The PDK used here is IHP SG13G2 with a modified .lib file: the timing, capacitance and power values were changed, while the .lef, .gds and wire RC files are unchanged. All results below are for the modified .lib, and differ from what the original PDK gives.

--- src/rtl/perf_event_monitor.sv ---
// Performance event monitor: cycle/retire/branch/event counters with halt-drain FSM.
// Define PERF_SAT_EN to make counters saturate at all-ones instead of wrapping.
module perf_event_monitor #(
    parameter int          CNT_W     = 32,
    parameter int          NUM_EVT   = 4,
    parameter logic [31:0] HALT_INSN = 32'h1111_1111,
    parameter int          DRAIN_CYC = 4
) (
    input  logic                                 i_clk,
    input  logic                                 i_rst,
    input  logic                                 i_start,
    input  logic                                 i_stop,
    input  logic                                 i_clear,
    input  logic                                 i_insn_vld,
    input  logic                                 i_br,
    input  logic                                 i_redirect,
    input  logic [(NUM_EVT > 0 ? NUM_EVT : 1)-1:0] i_evt,
    input  logic [31:0]                          i_if_instr,
    input  logic [$clog2(5+NUM_EVT)-1:0]         i_rd_sel,
    output logic [CNT_W-1:0]                     o_rd_data,
    output logic [1:0]                           o_state,
    output logic                                 o_done,
    output logic [5+NUM_EVT-1:0]                 o_ovf
);

    localparam int NCNT  = 5 + NUM_EVT;
    localparam int SEL_W = $clog2(NCNT);
    localparam int DW    = (DRAIN_CYC > 1) ? $clog2(DRAIN_CYC) : 1;
    localparam logic [DW-1:0] DRAIN_LOAD =
        (DRAIN_CYC > 0) ? DW'(DRAIN_CYC - 1) : '0;

    typedef enum logic [1:0] {
        IDLE  = 2'd0,
        RUN   = 2'd1,
        DRAIN = 2'd2,
        DONE  = 2'd3
    } state_t;

    state_t          state;
    state_t          state_nxt;
    logic [DW-1:0]   drain;
    logic [DW-1:0]   drain_nxt;
    logic            halt;
    logic            active;
    logic [NCNT-1:0] inc;
    logic [CNT_W-1:0] cnt [NCNT];
    logic [CNT_W-1:0] rd_mux;

    assign halt   = (i_if_instr == HALT_INSN);
    assign active = (state == RUN) || (state == DRAIN);

    always_ff @(posedge i_clk or posedge i_rst) begin
        if (i_rst) begin
            state <= IDLE;
            drain <= '0;
        end else begin
            state <= state_nxt;
            drain <= drain_nxt;
        end
    end

    // Stop outranks start and halt; clear only forces DONE back to IDLE.
    always_comb begin
        state_nxt = state;
        drain_nxt = drain;
        unique case (state)
            IDLE: begin
                if (i_start && !i_stop)
                    state_nxt = RUN;
            end
            RUN: begin
                if (i_stop) begin
                    state_nxt = IDLE;
                end else if (halt) begin
                    if (DRAIN_CYC == 0) begin
                        state_nxt = DONE;
                    end else begin
                        state_nxt = DRAIN;
                        drain_nxt = DRAIN_LOAD;
                    end
                end
            end
            DRAIN: begin
                if (i_stop)
                    state_nxt = IDLE;
                else if (drain == '0)
                    state_nxt = DONE;
                else
                    drain_nxt = drain - 1'b1;
            end
            DONE: begin
                if (i_clear)
                    state_nxt = IDLE;
                else if (i_start && !i_stop)
                    state_nxt = RUN;
            end
        endcase
    end

    always_comb begin
        inc    = '0;
        inc[0] = 1'b1;
        inc[1] = i_insn_vld;
        inc[2] = i_br;
        inc[3] = i_br & i_redirect;
        inc[4] = i_br & ~i_redirect;
        for (int k = 0; k < NUM_EVT; k++)
            inc[5+k] = i_evt[k];
    end

    always_ff @(posedge i_clk or posedge i_rst) begin
        if (i_rst) begin
            for (int i = 0; i < NCNT; i++)
                cnt[i] <= '0;
            o_ovf <= '0;
        end else if (i_clear) begin
            for (int i = 0; i < NCNT; i++)
                cnt[i] <= '0;
            o_ovf <= '0;
        end else if (active) begin
            for (int i = 0; i < NCNT; i++) begin
                if (inc[i]) begin
                    if (&cnt[i]) begin
                        o_ovf[i] <= 1'b1;
`ifdef PERF_SAT_EN
                        cnt[i] <= cnt[i];
`else
                        cnt[i] <= '0;
`endif
                    end else begin
                        cnt[i] <= cnt[i] + 1'b1;
                    end
                end
            end
        end
    end

    // Unmatched selects fall through to zero.
    always_comb begin
        rd_mux = '0;
        for (int i = 0; i < NCNT; i++)
            if (i_rd_sel == SEL_W'(i))
                rd_mux = cnt[i];
    end

    always_ff @(posedge i_clk or posedge i_rst) begin
        if (i_rst)
            o_rd_data <= '0;
        else
            o_rd_data <= rd_mux;
    end

    assign o_state = state;
    assign o_done  = (state == DONE);

endmodule

--- config.mk ---
export PLATFORM = ihp-sg13g2
export DESIGN_NAME = perf_event_monitor
export DESIGN_NICKNAME = d
export VERILOG_FILES = /design/src/rtl/perf_event_monitor.sv
export SDC_FILE = /design/constraint.sdc
export NUM_CORES = 1
export LEC_CHECK = 0
export ABC_CLOCK_PERIOD_IN_PS = 3900
export BUFFER_PORTS_ARGS = -buffer_cell sg13g2_buf_2
export CORE_MARGIN = 22
export CORE_UTILIZATION = 42
export CTS_CLUSTER_SIZE = 8
export DETAILED_ROUTE_END_ITERATION = 16
export LIB_FILES = /design/modified/sg13g2_stdcell_typ_1p20V_25C.lib
export SYNTH_ARGS = -nofsm -noshare
export SYNTH_HDL_FRONTEND = slang
export SYNTH_SLANG_ARGS = --single-unit
--- constraint.sdc ---
create_clock -name i_clk -period 3.9 [get_ports i_clk]
set_input_delay 0.39 -clock i_clk [delete_from_list [all_inputs] [get_ports i_clk]]
set_output_delay 0.39 -clock i_clk [all_outputs]
set_load 0.005 [all_outputs]
--- ihp-sg13g2_excerpts/config.mk ---
# From ihp-sg13g2/config.mk (excerpt)
# The design's config.mk overrides what is set with ?=.
export DONT_USE_CELLS += \
sg13g2_lgcp_1 \
sg13g2_sighold \
sg13g2_slgcp_1 \
sg13g2_dfrbp_2
export CORE_MARGIN ?= 17.5
export PLACE_DENSITY ?= 0.65
export MIN_ROUTING_LAYER    ?= Metal2
export MAX_ROUTING_LAYER    ?= Metal5
--- ihp-sg13g2_excerpts/tech.lef ---
# From ihp-sg13g2/lef/sg13g2_tech.lef (excerpt)
LAYER Metal1
  TYPE ROUTING ;
  DIRECTION HORIZONTAL ;
  PITCH 0.42 ;
  WIDTH 0.16 ;
END Metal1
LAYER Metal2
  TYPE ROUTING ;
  DIRECTION VERTICAL ;
  PITCH 0.48 ;
  WIDTH 0.20 ;
END Metal2
LAYER Metal3
  TYPE ROUTING ;
  DIRECTION HORIZONTAL ;
  PITCH 0.42 ;
  WIDTH 0.20 ;
END Metal3
LAYER Metal4
  TYPE ROUTING ;
  DIRECTION VERTICAL ;
  PITCH 0.48 ;
  WIDTH 0.20 ;
END Metal4
LAYER Metal5
  TYPE ROUTING ;
  DIRECTION HORIZONTAL ;
  PITCH 0.42 ;
  WIDTH 0.20 ;
END Metal5
# From ihp-sg13g2/lef/sg13g2_stdcell.lef (excerpt)
SITE CoreSite
  CLASS CORE ;
  SIZE 0.48 BY 3.78 ;
END CoreSite
--- ihp-sg13g2_excerpts/setRC.tcl ---
# From ihp-sg13g2/setRC.tcl (excerpt)
# Resistance in kohm and capacitance in pF, per um of wire. Final timing uses extracted values instead.
set_layer_rc -layer Metal2 -resistance 2.53519E-03 -capacitance 1.69121E-04
set_layer_rc -layer Metal3 -resistance 1.54329E-03 -capacitance 1.82832E-04
set_layer_rc -layer Metal4 -resistance 6.31424E-04 -capacitance 1.66454E-04
set_layer_rc -layer Metal5 -resistance 6.84051E-04 -capacitance 8.57431E-05
set_wire_rc -signal -resistance 2.07259E-03 -capacitance 1.73072E-04
set_wire_rc -clock -resistance 2.48603E-03 -capacitance 1.44812E-04
--- ihp-sg13g2_excerpts/modified/cells.lib ---
/* modified .lib: these are not the original PDK's values */
/* Excerpt of the modified library that the flow read. Cells: for some kinds of gate, the type with
   the most instances after synthesis of run 1. It also covers part of the worst setup path after
   layout of run 1. Some of that path's arcs have their delay table, with only the index points near
   the path's slews and loads. Where several tables fit an arc's edges, the slowest sets its delay;
   tables that set no delay on this path are left out. The other tables are samples, cut to their
   first index points. Other cells, attributes and tables are omitted. */
/* /design/modified/sg13g2_stdcell_typ_1p20V_25C.lib (modified) */
library (sg13g2_stdcell_typ_1p20V_25C) {
  delay_model : table_lookup;
  capacitive_load_unit (1,pf);
  leakage_power_unit : "1pW";
  time_unit : "1ns";
  voltage_unit : "1V";
  nom_voltage : 1.2;
  power_lut_template (POWER_7x7ds1) {
    variable_1 : input_transition_time;
    variable_2 : total_output_net_capacitance;
  }
  lu_table_template (TIMING_DELAY_7x7ds1) {
    variable_1 : input_net_transition;
    variable_2 : total_output_net_capacitance;
  }
  power_lut_template (passive_POWER_7x1ds1) {
    variable_1 : input_transition_time;
  }
  cell (sg13g2_a22oi_1) {
    area : 10.8486;
    cell_leakage_power : 118.035;
    pin (Y) {
      direction : "output";
      function : "!((A1*A2)+(B1*B2))";
      timing () {
        related_pin : "A1";
        timing_sense : negative_unate;
        timing_type : combinational;
        cell_rise (TIMING_DELAY_7x7ds1) {
          index_1 ("0.0186, 0.0966");
          index_2 ("0.001, 0.0234, 0.039");
          values ( \
            "0.0302822, 0.103908, 0.154415", \
            "0.0459357, 0.122559, 0.173275" \
          );
        }
      }
    }
    pin (A1) {
      direction : "input";
      capacitance : 0.00232771;
    }
    pin (A2) {
      direction : "input";
      capacitance : 0.00232177;
    }
    pin (B1) {
      direction : "input";
      capacitance : 0.0022784;
    }
    pin (B2) {
      direction : "input";
      capacitance : 0.00226154;
    }
  }
  cell (sg13g2_and2_1) {
    area : 9.072;
    cell_leakage_power : 257.331;
    pin (X) {
      direction : "output";
      function : "(A*B)";
      timing () {
        related_pin : "A";
        timing_sense : positive_unate;
        timing_type : combinational;
        cell_rise (TIMING_DELAY_7x7ds1) {
          index_1 ("0.0186, 0.0966, 0.174");
          index_2 ("0.001, 0.0234, 0.039");
          values ( \
            "0.0417674, 0.0851017, 0.112635", \
            "0.0620469, 0.105994, 0.133479", \
            "0.0753549, 0.119823, 0.14745" \
          );
        }
      }
    }
    pin (A) {
      direction : "input";
      capacitance : 0.00183064;
    }
    pin (B) {
      direction : "input";
      capacitance : 0.00182601;
    }
  }
  cell (sg13g2_buf_1) {
    area : 7.2576;
    cell_leakage_power : 111.42;
    pin (X) {
      direction : "output";
      function : "A";
    }
    pin (A) {
      direction : "input";
      capacitance : 0.00235393;
    }
  }
  cell (sg13g2_buf_2) {
    area : 9.072;
    pin (X) {
      direction : "output";
      function : "A";
      timing () {
        related_pin : "A";
        timing_sense : positive_unate;
        timing_type : combinational;
        cell_rise (TIMING_DELAY_7x7ds1) {
          index_1 ("0.0186, 0.0966");
          index_2 ("0.001, 0.0468");
          values ( \
            "0.0291555, 0.065625", \
            "0.0486244, 0.085656" \
          );
        }
      }
    }
    pin (A) {
      direction : "input";
      capacitance : 0.00272403;
    }
  }
  cell (sg13g2_dfrbpq_1) {
    area : 48.9888;
    cell_leakage_power : 638.145;
    pin (Q) {
      direction : "output";
      function : "IQ";
      timing () {
        related_pin : "CLK";
        timing_sense : non_unate;
        timing_type : rising_edge;
        cell_rise (TIMING_DELAY_7x7ds1) {
          index_1 ("0.0186, 0.0966, 0.174");
          index_2 ("0.001, 0.0234, 0.039");
          values ( \
            "0.148496, 0.210478, 0.251628", \
            "0.184189, 0.246717, 0.287977", \
            "0.208574, 0.270987, 0.312237" \
          );
        }
      }
    }
    pin (CLK) {
      direction : "input";
      capacitance : 0.00288047;
      internal_power () {
        rise_power (passive_POWER_7x1ds1) {
          index_1 ("0.0186, 0.0966");
          values ( \
            "0.0186691, 0.0180162" \
          );
        }
      }
    }
    pin (D) {
      direction : "input";
      capacitance : 0.0014764;
    }
    pin (RESET_B) {
      direction : "input";
      capacitance : 0.00529013;
    }
    ff (IQ,IQN) {
      clear : "RESET_B'";
      clocked_on : "CLK";
      next_state : "D";
    }
  }
  cell (sg13g2_inv_1) {
    area : 5.4432;
    cell_leakage_power : 95.1348;
    pin (Y) {
      direction : "output";
      function : "!(A)";
      timing () {
        related_pin : "A";
        timing_sense : negative_unate;
        timing_type : combinational;
        cell_rise (TIMING_DELAY_7x7ds1) {
          index_1 ("0.0186, 0.0966");
          index_2 ("0.001, 0.0234, 0.039");
          values ( \
            "0.0119275, 0.0492402, 0.0743195", \
            "0.0231034, 0.0738798, 0.0999584" \
          );
        }
      }
    }
    pin (A) {
      direction : "input";
      capacitance : 0.00232263;
    }
  }
  cell (sg13g2_mux2_1) {
    area : 18.144;
    cell_leakage_power : 376.899;
    pin (X) {
      direction : "output";
      function : "(!S*A0)+(S*A1)";
      timing () {
        related_pin : "S";
        timing_sense : negative_unate;
        timing_type : combinational;
        when : "(A0 * !A1)";
        cell_fall (TIMING_DELAY_7x7ds1) {
          index_1 ("0.0186, 0.0966, 0.174");
          index_2 ("0.001, 0.0234");
          values ( \
            "0.0956388, 0.141232", \
            "0.118674, 0.164218", \
            "0.133354, 0.178816" \
          );
        }
      }
    }
    pin (A0) {
      direction : "input";
      capacitance : 0.00236347;
    }
    pin (A1) {
      direction : "input";
      capacitance : 0.00245192;
    }
    pin (S) {
      direction : "input";
      capacitance : 0.00429276;
    }
  }
  cell (sg13g2_nand4_1) {
    area : 10.8864;
    cell_leakage_power : 135.526;
    pin (Y) {
      direction : "output";
      function : "!(A*B*C*D)";
      timing () {
        related_pin : "D";
        timing_sense : negative_unate;
        timing_type : combinational;
        cell_fall (TIMING_DELAY_7x7ds1) {
          index_1 ("0.0186, 0.0966");
          index_2 ("0.0234, 0.039");
          values ( \
            "0.182623, 0.268407", \
            "0.202989, 0.289026" \
          );
        }
      }
    }
    pin (A) {
      direction : "input";
      capacitance : 0.00284232;
    }
    pin (B) {
      direction : "input";
      capacitance : 0.00298024;
    }
    pin (C) {
      direction : "input";
      capacitance : 0.00299878;
    }
    pin (D) {
      direction : "input";
      capacitance : 0.00296935;
    }
  }
  cell (sg13g2_nor2_1) {
    area : 7.2576;
    cell_leakage_power : 101.167;
    pin (Y) {
      direction : "output";
      function : "!(A+B)";
      internal_power () {
        related_pin : "B";
        rise_power (POWER_7x7ds1) {
          index_1 ("0.0186, 0.0966");
          index_2 ("0.001, 0.0234, 0.039");
          values ( \
            "0.0021685, 0.0025741, 0.00257653", \
            "0.00208752, 0.0023282, 0.00236268" \
          );
        }
      }
    }
    pin (A) {
      direction : "input";
      capacitance : 0.0031319;
    }
    pin (B) {
      direction : "input";
      capacitance : 0.00300663;
    }
  }
  cell (sg13g2_nor2_2) {
    area : 10.8864;
    pin (Y) {
      direction : "output";
      function : "!(A+B)";
      timing () {
        related_pin : "B";
        timing_sense : negative_unate;
        timing_type : combinational;
        cell_rise (TIMING_DELAY_7x7ds1) {
          index_1 ("0.0966, 0.174");
          index_2 ("0.001, 0.0234");
          values ( \
            "0.0283717, 0.0732831", \
            "0.0341803, 0.0888872" \
          );
        }
      }
    }
    pin (A) {
      direction : "input";
      capacitance : 0.00597742;
    }
    pin (B) {
      direction : "input";
      capacitance : 0.00577245;
    }
  }
  cell (sg13g2_o21ai_1) {
    area : 9.072;
    cell_leakage_power : 208.956;
    pin (Y) {
      direction : "output";
      function : "!((A1+A2)*B1)";
      timing () {
        related_pin : "A1";
        timing_sense : negative_unate;
        timing_type : combinational;
        cell_rise (TIMING_DELAY_7x7ds1) {
          index_1 ("0.0186, 0.0966, 0.174");
          index_2 ("0.001, 0.0234, 0.039");
          values ( \
            "0.0441154, 0.147594, 0.218449", \
            "0.0629299, 0.168981, 0.240024", \
            "0.0751634, 0.187285, 0.258587" \
          );
        }
      }
    }
    pin (A1) {
      direction : "input";
      capacitance : 0.00350641;
    }
    pin (A2) {
      direction : "input";
      capacitance : 0.00347422;
    }
    pin (B1) {
      direction : "input";
      capacitance : 0.00333802;
    }
  }
  cell (sg13g2_or3_1) {
    area : 12.7008;
    cell_leakage_power : 197.515;
    pin (X) {
      direction : "output";
      function : "(A+B+C)";
      timing () {
        related_pin : "A";
        timing_sense : positive_unate;
        timing_type : combinational;
        cell_rise (TIMING_DELAY_7x7ds1) {
          index_1 ("0.0186, 0.0966, 0.174");
          index_2 ("0.001, 0.0234");
          values ( \
            "0.0561641, 0.115011", \
            "0.0917345, 0.150925", \
            "0.115918, 0.176058" \
          );
        }
      }
    }
    pin (A) {
      direction : "input";
      capacitance : 0.00256829;
    }
    pin (B) {
      direction : "input";
      capacitance : 0.00250235;
    }
    pin (C) {
      direction : "input";
      capacitance : 0.00237905;
    }
  }
  cell (sg13g2_xor2_1) {
    area : 14.5152;
    cell_leakage_power : 256.896;
    pin (X) {
      direction : "output";
      function : "(A^B)";
      timing () {
        related_pin : "A";
        timing_sense : non_unate;
        timing_type : combinational;
        cell_rise (TIMING_DELAY_7x7ds1) {
          index_1 ("0.0186, 0.0966");
          index_2 ("0.001, 0.0234, 0.039");
          values ( \
            "0.0311249, 0.101054, 0.148947", \
            "0.04629, 0.118597, 0.166646" \
          );
        }
      }
      internal_power () {
        related_pin : "B";
        rise_power (POWER_7x7ds1) {
          index_1 ("0.0186, 0.0966");
          index_2 ("0.001, 0.0234, 0.039");
          values ( \
            "0.00935115, 0.00880016, 0.00851529", \
            "0.0084341, 0.00836105, 0.008177" \
          );
        }
      }
    }
    pin (A) {
      direction : "input";
      capacitance : 0.00413659;
    }
    pin (B) {
      direction : "input";
      capacitance : 0.00369764;
    }
  }
}
Results with the modified .lib:
; Cells and area after synthesis of run 1, for the excerpt's cell types
[synth_cell_usage]
columns = cell_type, n, area_um2
row1 = dfrbpq_1, 333, 16313.3
row2 = nor2_1, 295, 2141.0
row3 = buf_1, 166, 1204.8
row4 = xor2_1, 161, 2336.9
row5 = nand4_1, 147, 1600.3
row6 = a22oi_1, 99, 1074.0
row7 = and2_1, 71, 644.1
row8 = buf_2, 71, 644.1
row9 = inv_1, 48, 261.3
row10 = o21ai_1, 37, 335.7
row11 = mux2_1, 28, 508.0
row12 = or3_1, 23, 292.1
row13 = nor2_2, 1, 10.9
row14 = types not in the excerpt (25), 549, 6317.7
row15 = all cells, 2029, 33684.2

; Worst setup path after layout of run 1, arc by arc
; Loads are pin plus wire capacitance. Wire resistance can move a delay away from a plain table lookup.
[layout_launch]
path_kind = input to register
input_arrival_ns = 0.3900
[layout_arcs]
columns = cell_type, arc, edges, input_wire_delay_ns, input_slew_ns, load_pF, arc_delay_ns
row1 = buf_2, A to X, rise to rise, 0.0001, 0.0003, 0.0179, 0.0379
row2 = nand4_1, D to Y, rise to fall, 0.0002, 0.0239, 0.0256, 0.1957
row3 = nor4_1, B to Y, fall to rise, 0.0006, 0.2117, 0.0399, 0.3456
row4 = buf_1, A to X, rise to rise, 0.0020, 0.3858, 0.0425, 0.1366
row5 = nand4_1, B to Y, rise to fall, 0.0018, 0.0932, 0.0160, 0.1534
row6 = nor2_2, B to Y, fall to rise, 0.0003, 0.1502, 0.0082, 0.0490
row7 = mux2_1, S to X, rise to fall, 0.0001, 0.0391, 0.0033, 0.1063
[layout_capture]
arrival_time_ns = 1.4196
required_time_ns = 3.9253
path_slack_ns = 2.5057

Results with the modified .lib:
==> flow_metrics.tcl, run 1 <==
set metrics [dict create \
    grt.total_usage 0.0835 \
    grt_pass1_wl_um 105000 \
    cts_tree "done" \
    grt_max_degree 9 \
    hp-class "flip-flop to flip-flop" \
    synth_area_um2 33700 \
    routed.top_layer "Metal5" \
    dp_hpwl_um 54700 \
    dpl_cell_area_um2 33200 \
    arrival_ns 1.42 \
    clockBufferDepth 3 \
    crit_type "input port to flip-flop" \
    routed_wl_um 69500 \
    finalPower_uw 12200 \
    wl_metal3_um 31200 \
    wl_per_cell_um 33.3 \
    p_leak_uw 4.29 \
    final_area_um2 35800 \
    cts.sink_count 333 \
    ctsResizeCount 0 \
    tightestPinTransition_ns 0.386 \
    vias_per_cell 7.02 \
    timing.hold.ws_ns 0.256 \
    peakVddDrop_uv 9630 \
    ff2ff_setup_slack_ns 2.53 \
    endpoint_kind "flip-flop" \
    grt_pass1_vias 14620 \
    syn2layout_area_growth_pct 6.26 \
    start_util 0.426 \
    std_cell_rows 74 \
    hold_viol 0 \
    finalSetupViolations 0 \
    synth_ff_type "dfrbpq_1" \
    die_x_um 327 \
    period_share 0.358 \
    portBuffers 91 \
    antenna_found_initial 1 \
    yosys_warnings 1 \
    htreeDepth 3 \
    synth.distinct_cells 38 \
    ios 92 \
    slew_headroom 0.846 \
    cap_viol_max_count 0 \
    cp_data_required_time_ns 3.93 \
    status "complete, no violations" \
    skew_ns 0.00527 \
    cp_max_fo 8 \
    insertion_delay_ns 0.14 \
    overflow 0 \
    drive_gt1_frac 0.0839 \
    drt_iter0_markers 951 \
    postCtsSetupRepairBufs 0 \
    n_tap_cell 0 \
    coreArea_um2 79100 \
    firstDrtPassIters 5 \
    drcViolationCount 0 \
    dr_wl_metal4_um 2840 \
    metal2Wirelength_um 35200 \
    cts-buffers-inserted 51 \
    postSynthAreaPerCell_um2 16.6 \
    gp_congestion 0.515 \
    max_freq_ghz 0.717 \
    drtAntennaViolNets 0 \
    ys_ff_latch 333 \
    layout_commonest_cell "dfrbpq_1" \
    tns_ns 0 \
    dieArea_um2 107000 \
    final_cell_mix "dfrbpq_1, nor2_1, buf_1" \
    num_antenna_cells 0 \
    drv_slew 0 \
    dieHeight_um 327 \
    placed_cells 2027 \
    clk_pin_slew_ns 0.01 \
    final_nets 2128 \
    vias 14640 \
    ys_seq_area_frac 0.484 \
    period_minus_slack_ns 1.39 \
    cts-root-buf "buf_16" \
    rsz0062_at_grt "false" \
    drv_fanout 0 \
    syn_nets 2077 \
    start_kind "input port" \
    instances_no_fill 2085 \
    power_density_nw_per_um2 340 \
    ctsHoldBuffers 0 \
    postSynthCellCount 2029 \
]
sequential cells by signal (all words and copies together) (netlist names):
signal,flops
cnt,288
o_state,2
o_rd_data,32
drain,2
o_ovf,9
logic make-up (layout without fill, tap and decap cells):
kind of cell              count (synthesis)  in the layout  synth area share
buffers and inverters                   324            380            0.0862
xor gates and xnor gates                229            229            0.0987
and+or+nand+nor                         900            900             0.245
DFF                                     333            333             0.484
muxes                                    28             28            0.0151
AOI/OAI and AO/OA                       215            215            0.0703
synth_stat cells, types with 2 or more instances:
| cell type | number | area (um2) |
|---|---|---|
| buf_4 | 16 | 232 |
| buf_8 | 19 | 448 |
| a221oi_1 | 33 | 479 |
| nor3_1 | 32 | 290 |
| or4_1 | 7 | 102 |
| nor4_1 | 29 | 316 |
| and2_1 | 71 | 644 |
| o21ai_1 | 37 | 336 |
| a22oi_1 | 99 | 1070 |
| mux2_1 | 28 | 508 |
| buf_16 | 2 | 90.7 |
| nand4_1 | 147 | 1600 |
| nand2_1 | 84 | 610 |
| a21oi_1 | 31 | 281 |
| xor2_1 | 161 | 2340 |
| nor3_2 | 7 | 114 |
| and4_1 | 15 | 218 |
| buf_2 | 71 | 644 |
| or2_1 | 5 | 45.4 |
| nand3b_1 | 4 | 50.8 |
| or3_1 | 23 | 292 |
| a21o_1 | 11 | 140 |
| nor2_1 | 295 | 2140 |
| nand3_1 | 105 | 953 |
| xnor2_1 | 68 | 987 |
| nand2_2 | 2 | 21.8 |
| a21oi_2 | 4 | 58.1 |
| and3_1 | 21 | 267 |
| inv_1 | 48 | 261 |
| nand2b_1 | 5 | 45.4 |
| buf_1 | 166 | 1200 |
| nor2b_1 | 37 | 336 |
| nor4_2 | 9 | 196 |
| dfrbpq_1 | 333 | 16300 |
layer usage:
layer   vias up  track usage
Metal1     7282            -
Metal2     6941        0.205
Metal3      407        0.134
Metal4       10      0.00116
Metal5        -     0.000544
worst max-delay path, stage by stage:
cell	delay, ns
buf_2	0.04
nand4_1	0.20
nor4_1	0.35
buf_1	0.14
nand4_1	0.15
nor2_2	0.05
mux2_1	0.11
layout make-up:
type,instances,area [um2]
Timing Repair Buffer,273,2150
Fill cell,4638,43300
Multi-Input combinational cell,1372,14500
Clock inverter,1,10.9
Clock buffer,57,2590
Sequential cell,333,16300
Inverter,49,270
where the power goes:
| group | internal (uW) | switching, uW |
|---|---|---|
| Clock | 2500 | 1090 |
| Sequential | 8010 | 55.7 |
| Combinational | 158 | 351 |
worst paths after layout:
kind,from,to,cells after the start
min in group asynchronous,i_rst,o_state[1]$_DFFE_PP0P_,2
hold reg to reg,o_ovf[6]$_DFFE_PP0P_,o_ovf[6]$_DFFE_PP0P_,2
setup reg to reg,o_state[1]$_DFFE_PP0P_,cnt[156]$_DFFE_PP0P_,7
max in group asynchronous,i_rst,cnt[60]$_DFFE_PP0P_,8
hold / removal,o_ovf[6]$_DFFE_PP0P_,o_ovf[6]$_DFFE_PP0P_,2
setup / recovery,i_evt[0],cnt[127]$_DFFE_PP0P_,7
metrics by stage:
stage | setup WS [ns] | util
4_1_cts | 2.53 | 0.453
2_1_floorplan | 1.60 | -
5_1_grt | 2.43 | 0.453
6_report | 2.51 | 0.453
3_5_place_dp | 2.37 | 0.420
3_3_place_gp | 2.39 | 0.420
Power figures use the tool's default switching activity.
==> inputs of run 2 (changes only) <==
ABC_AREA = 1   (was unset)
ABC_CLOCK_PERIOD_IN_PS = 1200   (was 3900)
clock period = 1.2 ns   (was 3.9 ns; I/O delays follow)
Results with the modified .lib:
==> run 2 against run 1 <==
Net effect: sequential share of layout area increased by 0.22 points; critical endpoint is now o_ovf[3]$_DFFE_PP0P_; clock-buffer cell count unchanged; cell area down 0.36%; global-route usage is 1.6 points higher; setup slack worse by 2.4 ns; critical path depth rose by 7; non-clock buffer count grew 77.
==> flow_metrics.tcl, run 2 <==
set metrics [dict create \
    p_seq_frac 0.677 \
    grt_max_degree 9 \
    firstDrtPassIters 5 \
    num_antenna_cells 0 \
    wl_metal3_um 34300 \
    regMostFlops "cnt" \
    crit_path_start "cnt[160]$_DFFE_PP0P_" \
    insertion_delay_ns 0.16 \
    coreArea_um2 74300 \
    drive_gt1_frac 0.116 \
    ys_ff_latch 333 \
    drtAntennaViolNets 0 \
    yosysTopAreaCell "dfrbpq_1" \
    routed_wl_um 78700 \
    num-fill-cells 4351 \
    dieHeight_um 317 \
    grt_pass1_vias 15494 \
    endpoint_kind "flip-flop" \
    ys_top_cells_by_count "nor2_1, inv_1, dfrbpq_1" \
    p_int_uw 34300 \
    period_minus_slack_ns 1.14 \
    vias 16136 \
    p_leak_uw 3.81 \
    combPwrFrac 0.043 \
    slew_headroom 0.882 \
    reg_top3 "cnt x288, o_rd_data x32, o_ovf x9" \
    power_density_nw_per_um2 1090 \
    cts_tree "done" \
    skew_ns 0.00602 \
    std_cell_rows 72 \
    n_tap_cell 0 \
    dieArea_um2 101000 \
    crit_type "flip-flop to flip-flop" \
    syn_nets 2171 \
    grt_pass1_wl_um 116000 \
    die_x_um 317 \
    final_nets 2458 \
    peakVddDrop_uv 17700 \
    layout_commonest_cell "nor2_1" \
    clockBufferDepth 3 \
    ios 92 \
    power_switching_share 0.122 \
    cap_viol_max_count 0 \
    clk_pin_slew_ns 0.01 \
    synth.distinct_cells 35 \
    antenna_found_initial 0 \
    dr_wl_metal4_um 5100 \
    wl_per_cell_um 32.6 \
    cts-root-buf "buf_8" \
    dp_hpwl_um 63600 \
    timing.hold.ws_ns 0.0876 \
    cts.sink_count 333 \
    worstSetupEndpoint "o_ovf[3]$_DFFE_PP0P_" \
    cp_max_fo 4 \
    ff2ff_setup_slack_ns 0.06 \
    p_sw_uw 4770 \
    rr_startpoint "cnt[160]$_DFFE_PP0P_" \
    drv_slew 0 \
    synth_area_um2 31400 \
    overflow 0 \
    grt.total_usage 0.0994 \
    postSynthAreaPerCell_um2 14.8 \
    hp-class "input port to flip-flop" \
    start_util 0.423 \
    drt_iter0_markers 1185 \
    worstRegToRegCells 14 \
    finalSetupViolations 0 \
    fin_util 0.480 \
    arrival_ns 1.18 \
    portBuffers 91 \
    vias_per_cell 6.68 \
    cp_data_required_time_ns 1.25 \
    htreeDepth 3 \
    gp_congestion 0.538 \
    drv_fanout 0 \
    synth_area_leaders "dfrbpq_1, nor2_1, nor3_1, inv_1, a22oi_1" \
    metal2Wirelength_um 39100 \
    synth.most_common_cell "nor2_1" \
    largest_register_ffs 288 \
    synth_top_cell_area_share 0.519 \
    tightestPinTransition_ns 0.295 \
    drcViolationCount 0 \
    syn2layout_area_growth_pct 13.6 \
    synth_ff_type "dfrbpq_1" \
    start_kind "flip-flop" \
    yosys_warnings 1 \
    postSynthCellCount 2123 \
    pwr-share-clk 0.280 \
    period_share 0.948 \
    max_freq_ghz 0.879 \
    hold_viol 0 \
    status "complete, no violations" \
    final_cell_mix "nor2_1, inv_1, dfrbpq_1" \
    reg2reg_to "o_ovf[3]$_DFFE_PP0P_" \
    ys_seq_area_frac 0.519 \
    cts-buffers-inserted 51 \
]
-- run 2: cell count changes after synthesis, moves of 75 or more --
cell,delta
buf_1,-76
inv_1,+290
nand3_1,-75
nand4_1,-91
nor2_1,+114
nor3_1,+212
xor2_1,-157
-- run 2: area by class of cell --
type,count,area [um2],share of cell area
Clock buffer,57,2390,0.0670
Timing Repair Buffer,350,2820,0.0790
Clock inverter,1,10.9,0.000305
Inverter,348,1930,0.0542
Multi-Input combinational cell,1326,12200,0.342
Sequential cell,333,16300,0.458
-- run 2: layer usage --
metal / GRT usage / share of wire
Metal5: 0 / 0.00072
Metal4: 0.00655 / 0.065
Metal3: 0.155 / 0.44
Metal2: 0.246 / 0.50
-- run 2: stage by stage --
step	power, uW	cells	setup WS, ns	cell area, um2	TNS, ns
after floorplan	27500	2123	0.0139	31400	0
after global placement	28100	2338	-0.0254	33000	-0.0493
after detailed placement	28200	2338	-0.0459	33000	-0.200
after CTS	39000	2398	0.0205	35400	0
after global routing	39700	2415	-0.00931	35700	-0.0237
final	39100	2415	0.0623	35700	0
-- run 2: how the worst min path moves through the flow --
stage	start	to	slack [ns]	cells after the start
floorplan	i_br	cnt[192]$_DFFE_PP0P_	0.20	2
global placement	cnt[173]$_DFFE_PP0P_	cnt[173]$_DFFE_PP0P_	0.22	2
detailed placement	o_ovf[3]$_DFFE_PP0P_	o_ovf[3]$_DFFE_PP0P_	0.23	2
CTS	i_br	cnt[192]$_DFFE_PP0P_	0.06	3
global route	i_stop	o_state[0]$_DFFE_PP0P_	0.07	3
finish	i_br	cnt[192]$_DFFE_PP0P_	0.09	3
-- run 2: critical path, cell delays in order (launching register included) --
cell      delay, ns
dfrbpq_1       0.20
nand2_2        0.07
nor3_1         0.06
nand2_2        0.06
nor4_2         0.11
nand3_1        0.09
nor3_2         0.05
nand3_1        0.05
buf_2          0.05
nor3_2         0.05
nand3_1        0.06
buf_1          0.05
nor3_2         0.08
a21oi_2        0.04
nor2_2         0.02
-- run 2: logic make-up after synthesis --
kind of cell	count (synthesis)	share of synthesized area
and+or+nand+nor	1040	0.287
xor gates and xnor gates	7	0.00324
AOI/OAI and AO/OA	279	0.0958
buffers and inverters	464	0.0942
DFF	333	0.519
-- run 2: timing repair --
action / 4_1_cts / 5_1_grt
pin swaps: 2 / 16
cloned: 0 / 0
setup buffers: 2 / 17
setup endpoints to repair: 10 / 29
hold buffers: 0 / 0
resized for setup: 2 / 24
-- run 2: power groups by stage --
stage               Sequential, uW  Clock [uW]  Combinational [uW]
detailed placement           26500           0                1650
floorplan                    26500           0                1050
global placement             26500           0                1610
global route                 26500       11400                1850
CTS                          26400       11000                1660
finish                       26400       10900                1690
==> inputs of run 3 (changes only) <==
CORE_MARGIN = 24   (was 22)
CTS_BUF_LIST = sg13g2_buf_2   (was unset)
Results with the modified .lib:
==> run 3 against run 2 <==
Net effect: the run now ends with max-fanout violations unresolved; global-route usage is 0.24 points lower; register-to-register slack about the same; setup slack worse by 0.0034 ns; sequential cell count did not move; critical path depth grew 3; first-iteration DRC count increased by 7.4%; clock skew increased by 0.013 ns; clock-buffer cell count grew 73; total power down 14%; non-clock buffer count increased by 11; via count rose by 1.9%.
==> flow_metrics.tcl, run 3 (same netlist as run 2, synthesis figures left out) <==
set metrics [dict create \
    status "finished, violations left" \
    violations "max-fanout violations" \
    cpMostUsedCell "buf_1" \
    cts.sink_count 333 \
    gp_congestion 0.549 \
    wl_per_cell_um 31.6 \
    n_tap_cell 0 \
    routed_wl_um 78900 \
    drcViolationCount 0 \
    cap_viol_max_count 0 \
    std_cell_rows 71 \
    worstRegToRegCells 17 \
    portBuffers 91 \
    routed.top_layer "Metal5" \
    path_buf_inv 8 \
    drt_iter0_markers 1273 \
    p_seq_frac 0.788 \
    dpl_cell_area_um2 32900 \
    ios 92 \
    p_sw_uw 4200 \
    vias 16436 \
    power_switching_share 0.126 \
    skew_ns 0.0189 \
    clockBufferDepth 3 \
    hold_depth 5 \
    cp_slowest_cell "dfrbpq_1" \
    arrival_ns 1.29 \
    cts-buffers-inserted 97 \
    final_area_um2 34600 \
    p_leak_uw 3.73 \
    dp_hpwl_um 62900 \
    htreeDepth 4 \
    drv_fanout 1 \
    power_density_nw_per_um2 965 \
    p_int_uw 29200 \
    grt.total_usage 0.0970 \
    insertion_delay_ns 0.26 \
    period_minus_slack_ns 1.14 \
    fin_util 0.472 \
    die_x_um 321 \
    peakVddDrop_uv 22100 \
    metal2Wirelength_um 38800 \
    period_share 0.951 \
    cp_data_required_time_ns 1.35 \
    start_kind "flip-flop" \
    layout_commonest_cell "nor2_1" \
    combPwrFrac 0.050 \
    drive_gt1_frac 0.150 \
    slew_headroom 0.890 \
    syn2layout_area_growth_pct 10.3 \
    drtAntennaViolNets 0 \
    endpoint_kind "flip-flop" \
    grt_pass1_vias 15720 \
    start_util 0.428 \
    cts-root-buf "buf_2" \
    coreArea_um2 73300 \
    dr_wl_metal4_um 6010 \
    hp-class "input port to flip-flop" \
    largest_register_ffs 288 \
    cts_tree "done" \
    finalSetupViolations 0 \
    dieArea_um2 103000 \
    reg_top3 "cnt x288, o_rd_data x32, o_ovf x9" \
    slowest_delay_ns 0.17 \
    drv_slew 0 \
    final_cell_mix "nor2_1, inv_1, dfrbpq_1" \
    cp_max_fo 3 \
    overflow 0 \
    grt_max_degree 17 \
    cp_num_cells 17 \
    vias_per_cell 6.57 \
    cp_top_family "simple AND/OR/NAND/NOR gates" \
    firstDrtPassIters 5 \
    pwr-share-clk 0.162 \
    grt_pass1_wl_um 115000 \
    wl_metal3_um 34000 \
    final_nets 2515 \
    path_cells "nand4_1 -> nor2_2 -> nand2_2 -> nor3_2 -> nand2_2 -> nor2b_2 -> nand2_2 -> nor3_2 -> buf_1 -> buf_1 -> buf_1 -> buf_1 -> buf_1 -> buf_1 -> buf_1 -> buf_1 -> nor3_1" \
    rsz0062_at_grt "true" \
    dieHeight_um 321 \
    antenna_found_initial 1 \
    regMostFlops "cnt" \
    crit_type "flip-flop to flip-flop" \
    tightestPinTransition_ns 0.275 \
    clk_pin_slew_ns 0.04 \
    max_freq_ghz 0.876 \
    hold_viol 0 \
]
-- run 3: cell count changes in the layout (fill, tap and decap cells not counted), sizes merged --
cell         previous run  this run
buf                   407       489
antennanp               0         1
dlygate4sd3             0         2
inv                   349       350
-- run 3: path summary, 6_finish.rpt --
check                                     start                    to  slack [ns]
max                        cnt[101]$_DFFE_PP0P_  cnt[122]$_DFFE_PP0P_        0.06
min                                    i_evt[3]    cnt[0]$_DFFE_PP0P_        0.05
max reg2reg                cnt[101]$_DFFE_PP0P_  cnt[122]$_DFFE_PP0P_        0.06
min reg2reg                cnt[193]$_DFFE_PP0P_  cnt[193]$_DFFE_PP0P_        0.24
max in group asynchronous                 i_rst  cnt[134]$_DFFE_PP0P_        0.75
min in group asynchronous                 i_rst    cnt[9]$_DFFE_PP0P_        0.10
-- run 3: final cells by class --
type	count	area, um2
antenna	1	5.44
clock buffer	130	1180
clock inverter	2	14.5
fill	4450	38700
inverter	348	1930
multi-input combinational	1326	12200
sequential	333	16400
timing repair buffer	361	2900
-- run 3: power by group through the flow --
stage	clock (uW)	sequential, uW	combinational, uW
after global routing	5900	26300	1840
final	5420	26300	1660
after CTS	5360	26300	1620
after floorplan	0	26500	1050
after global placement	0	26500	1570
after detailed placement	0	26500	1600
-- run 3: worst min-delay path, stage by stage --
cell	delay [ns]
buf_2	0.03
inv_1	0.02
nor2_2	0.04
a21oi_1	0.04
a21oi_1	0.01
-- run 3: stage by stage --
stage,instances,power (uW),TNS (ns),setup WS (ns),hold slack [ns]
6_report,2501,33400,0,0.0588,0.0455
5_1_grt,2500,34100,-0.0581,-0.0151,0.00352
4_1_cts,2451,33300,0,0.0236,0.0135
3_5_place_dp,2317,28100,0,0.0113,0.228
3_3_place_gp,2317,28100,0,0.0437,0.225
2_1_floorplan,2123,27500,0,0.0139,0.196
-- run 3: what timing repair did --
action | 4_1_cts | 5_1_grt
resized for setup | 1 | 46
pin swaps | 0 | 23
hold endpoints to repair | 2 | 0
setup buffers | 0 | 49
hold buffers | 2 | 0
cloned | 0 | 0
setup endpoints to repair | 1 | 51
-- run 3: per-layer routing --
layer,vias up,track usage
Metal1,8013,-
Metal3,659,0.151
Metal5,-,0
Metal2,7749,0.239
Metal4,15,0.00712
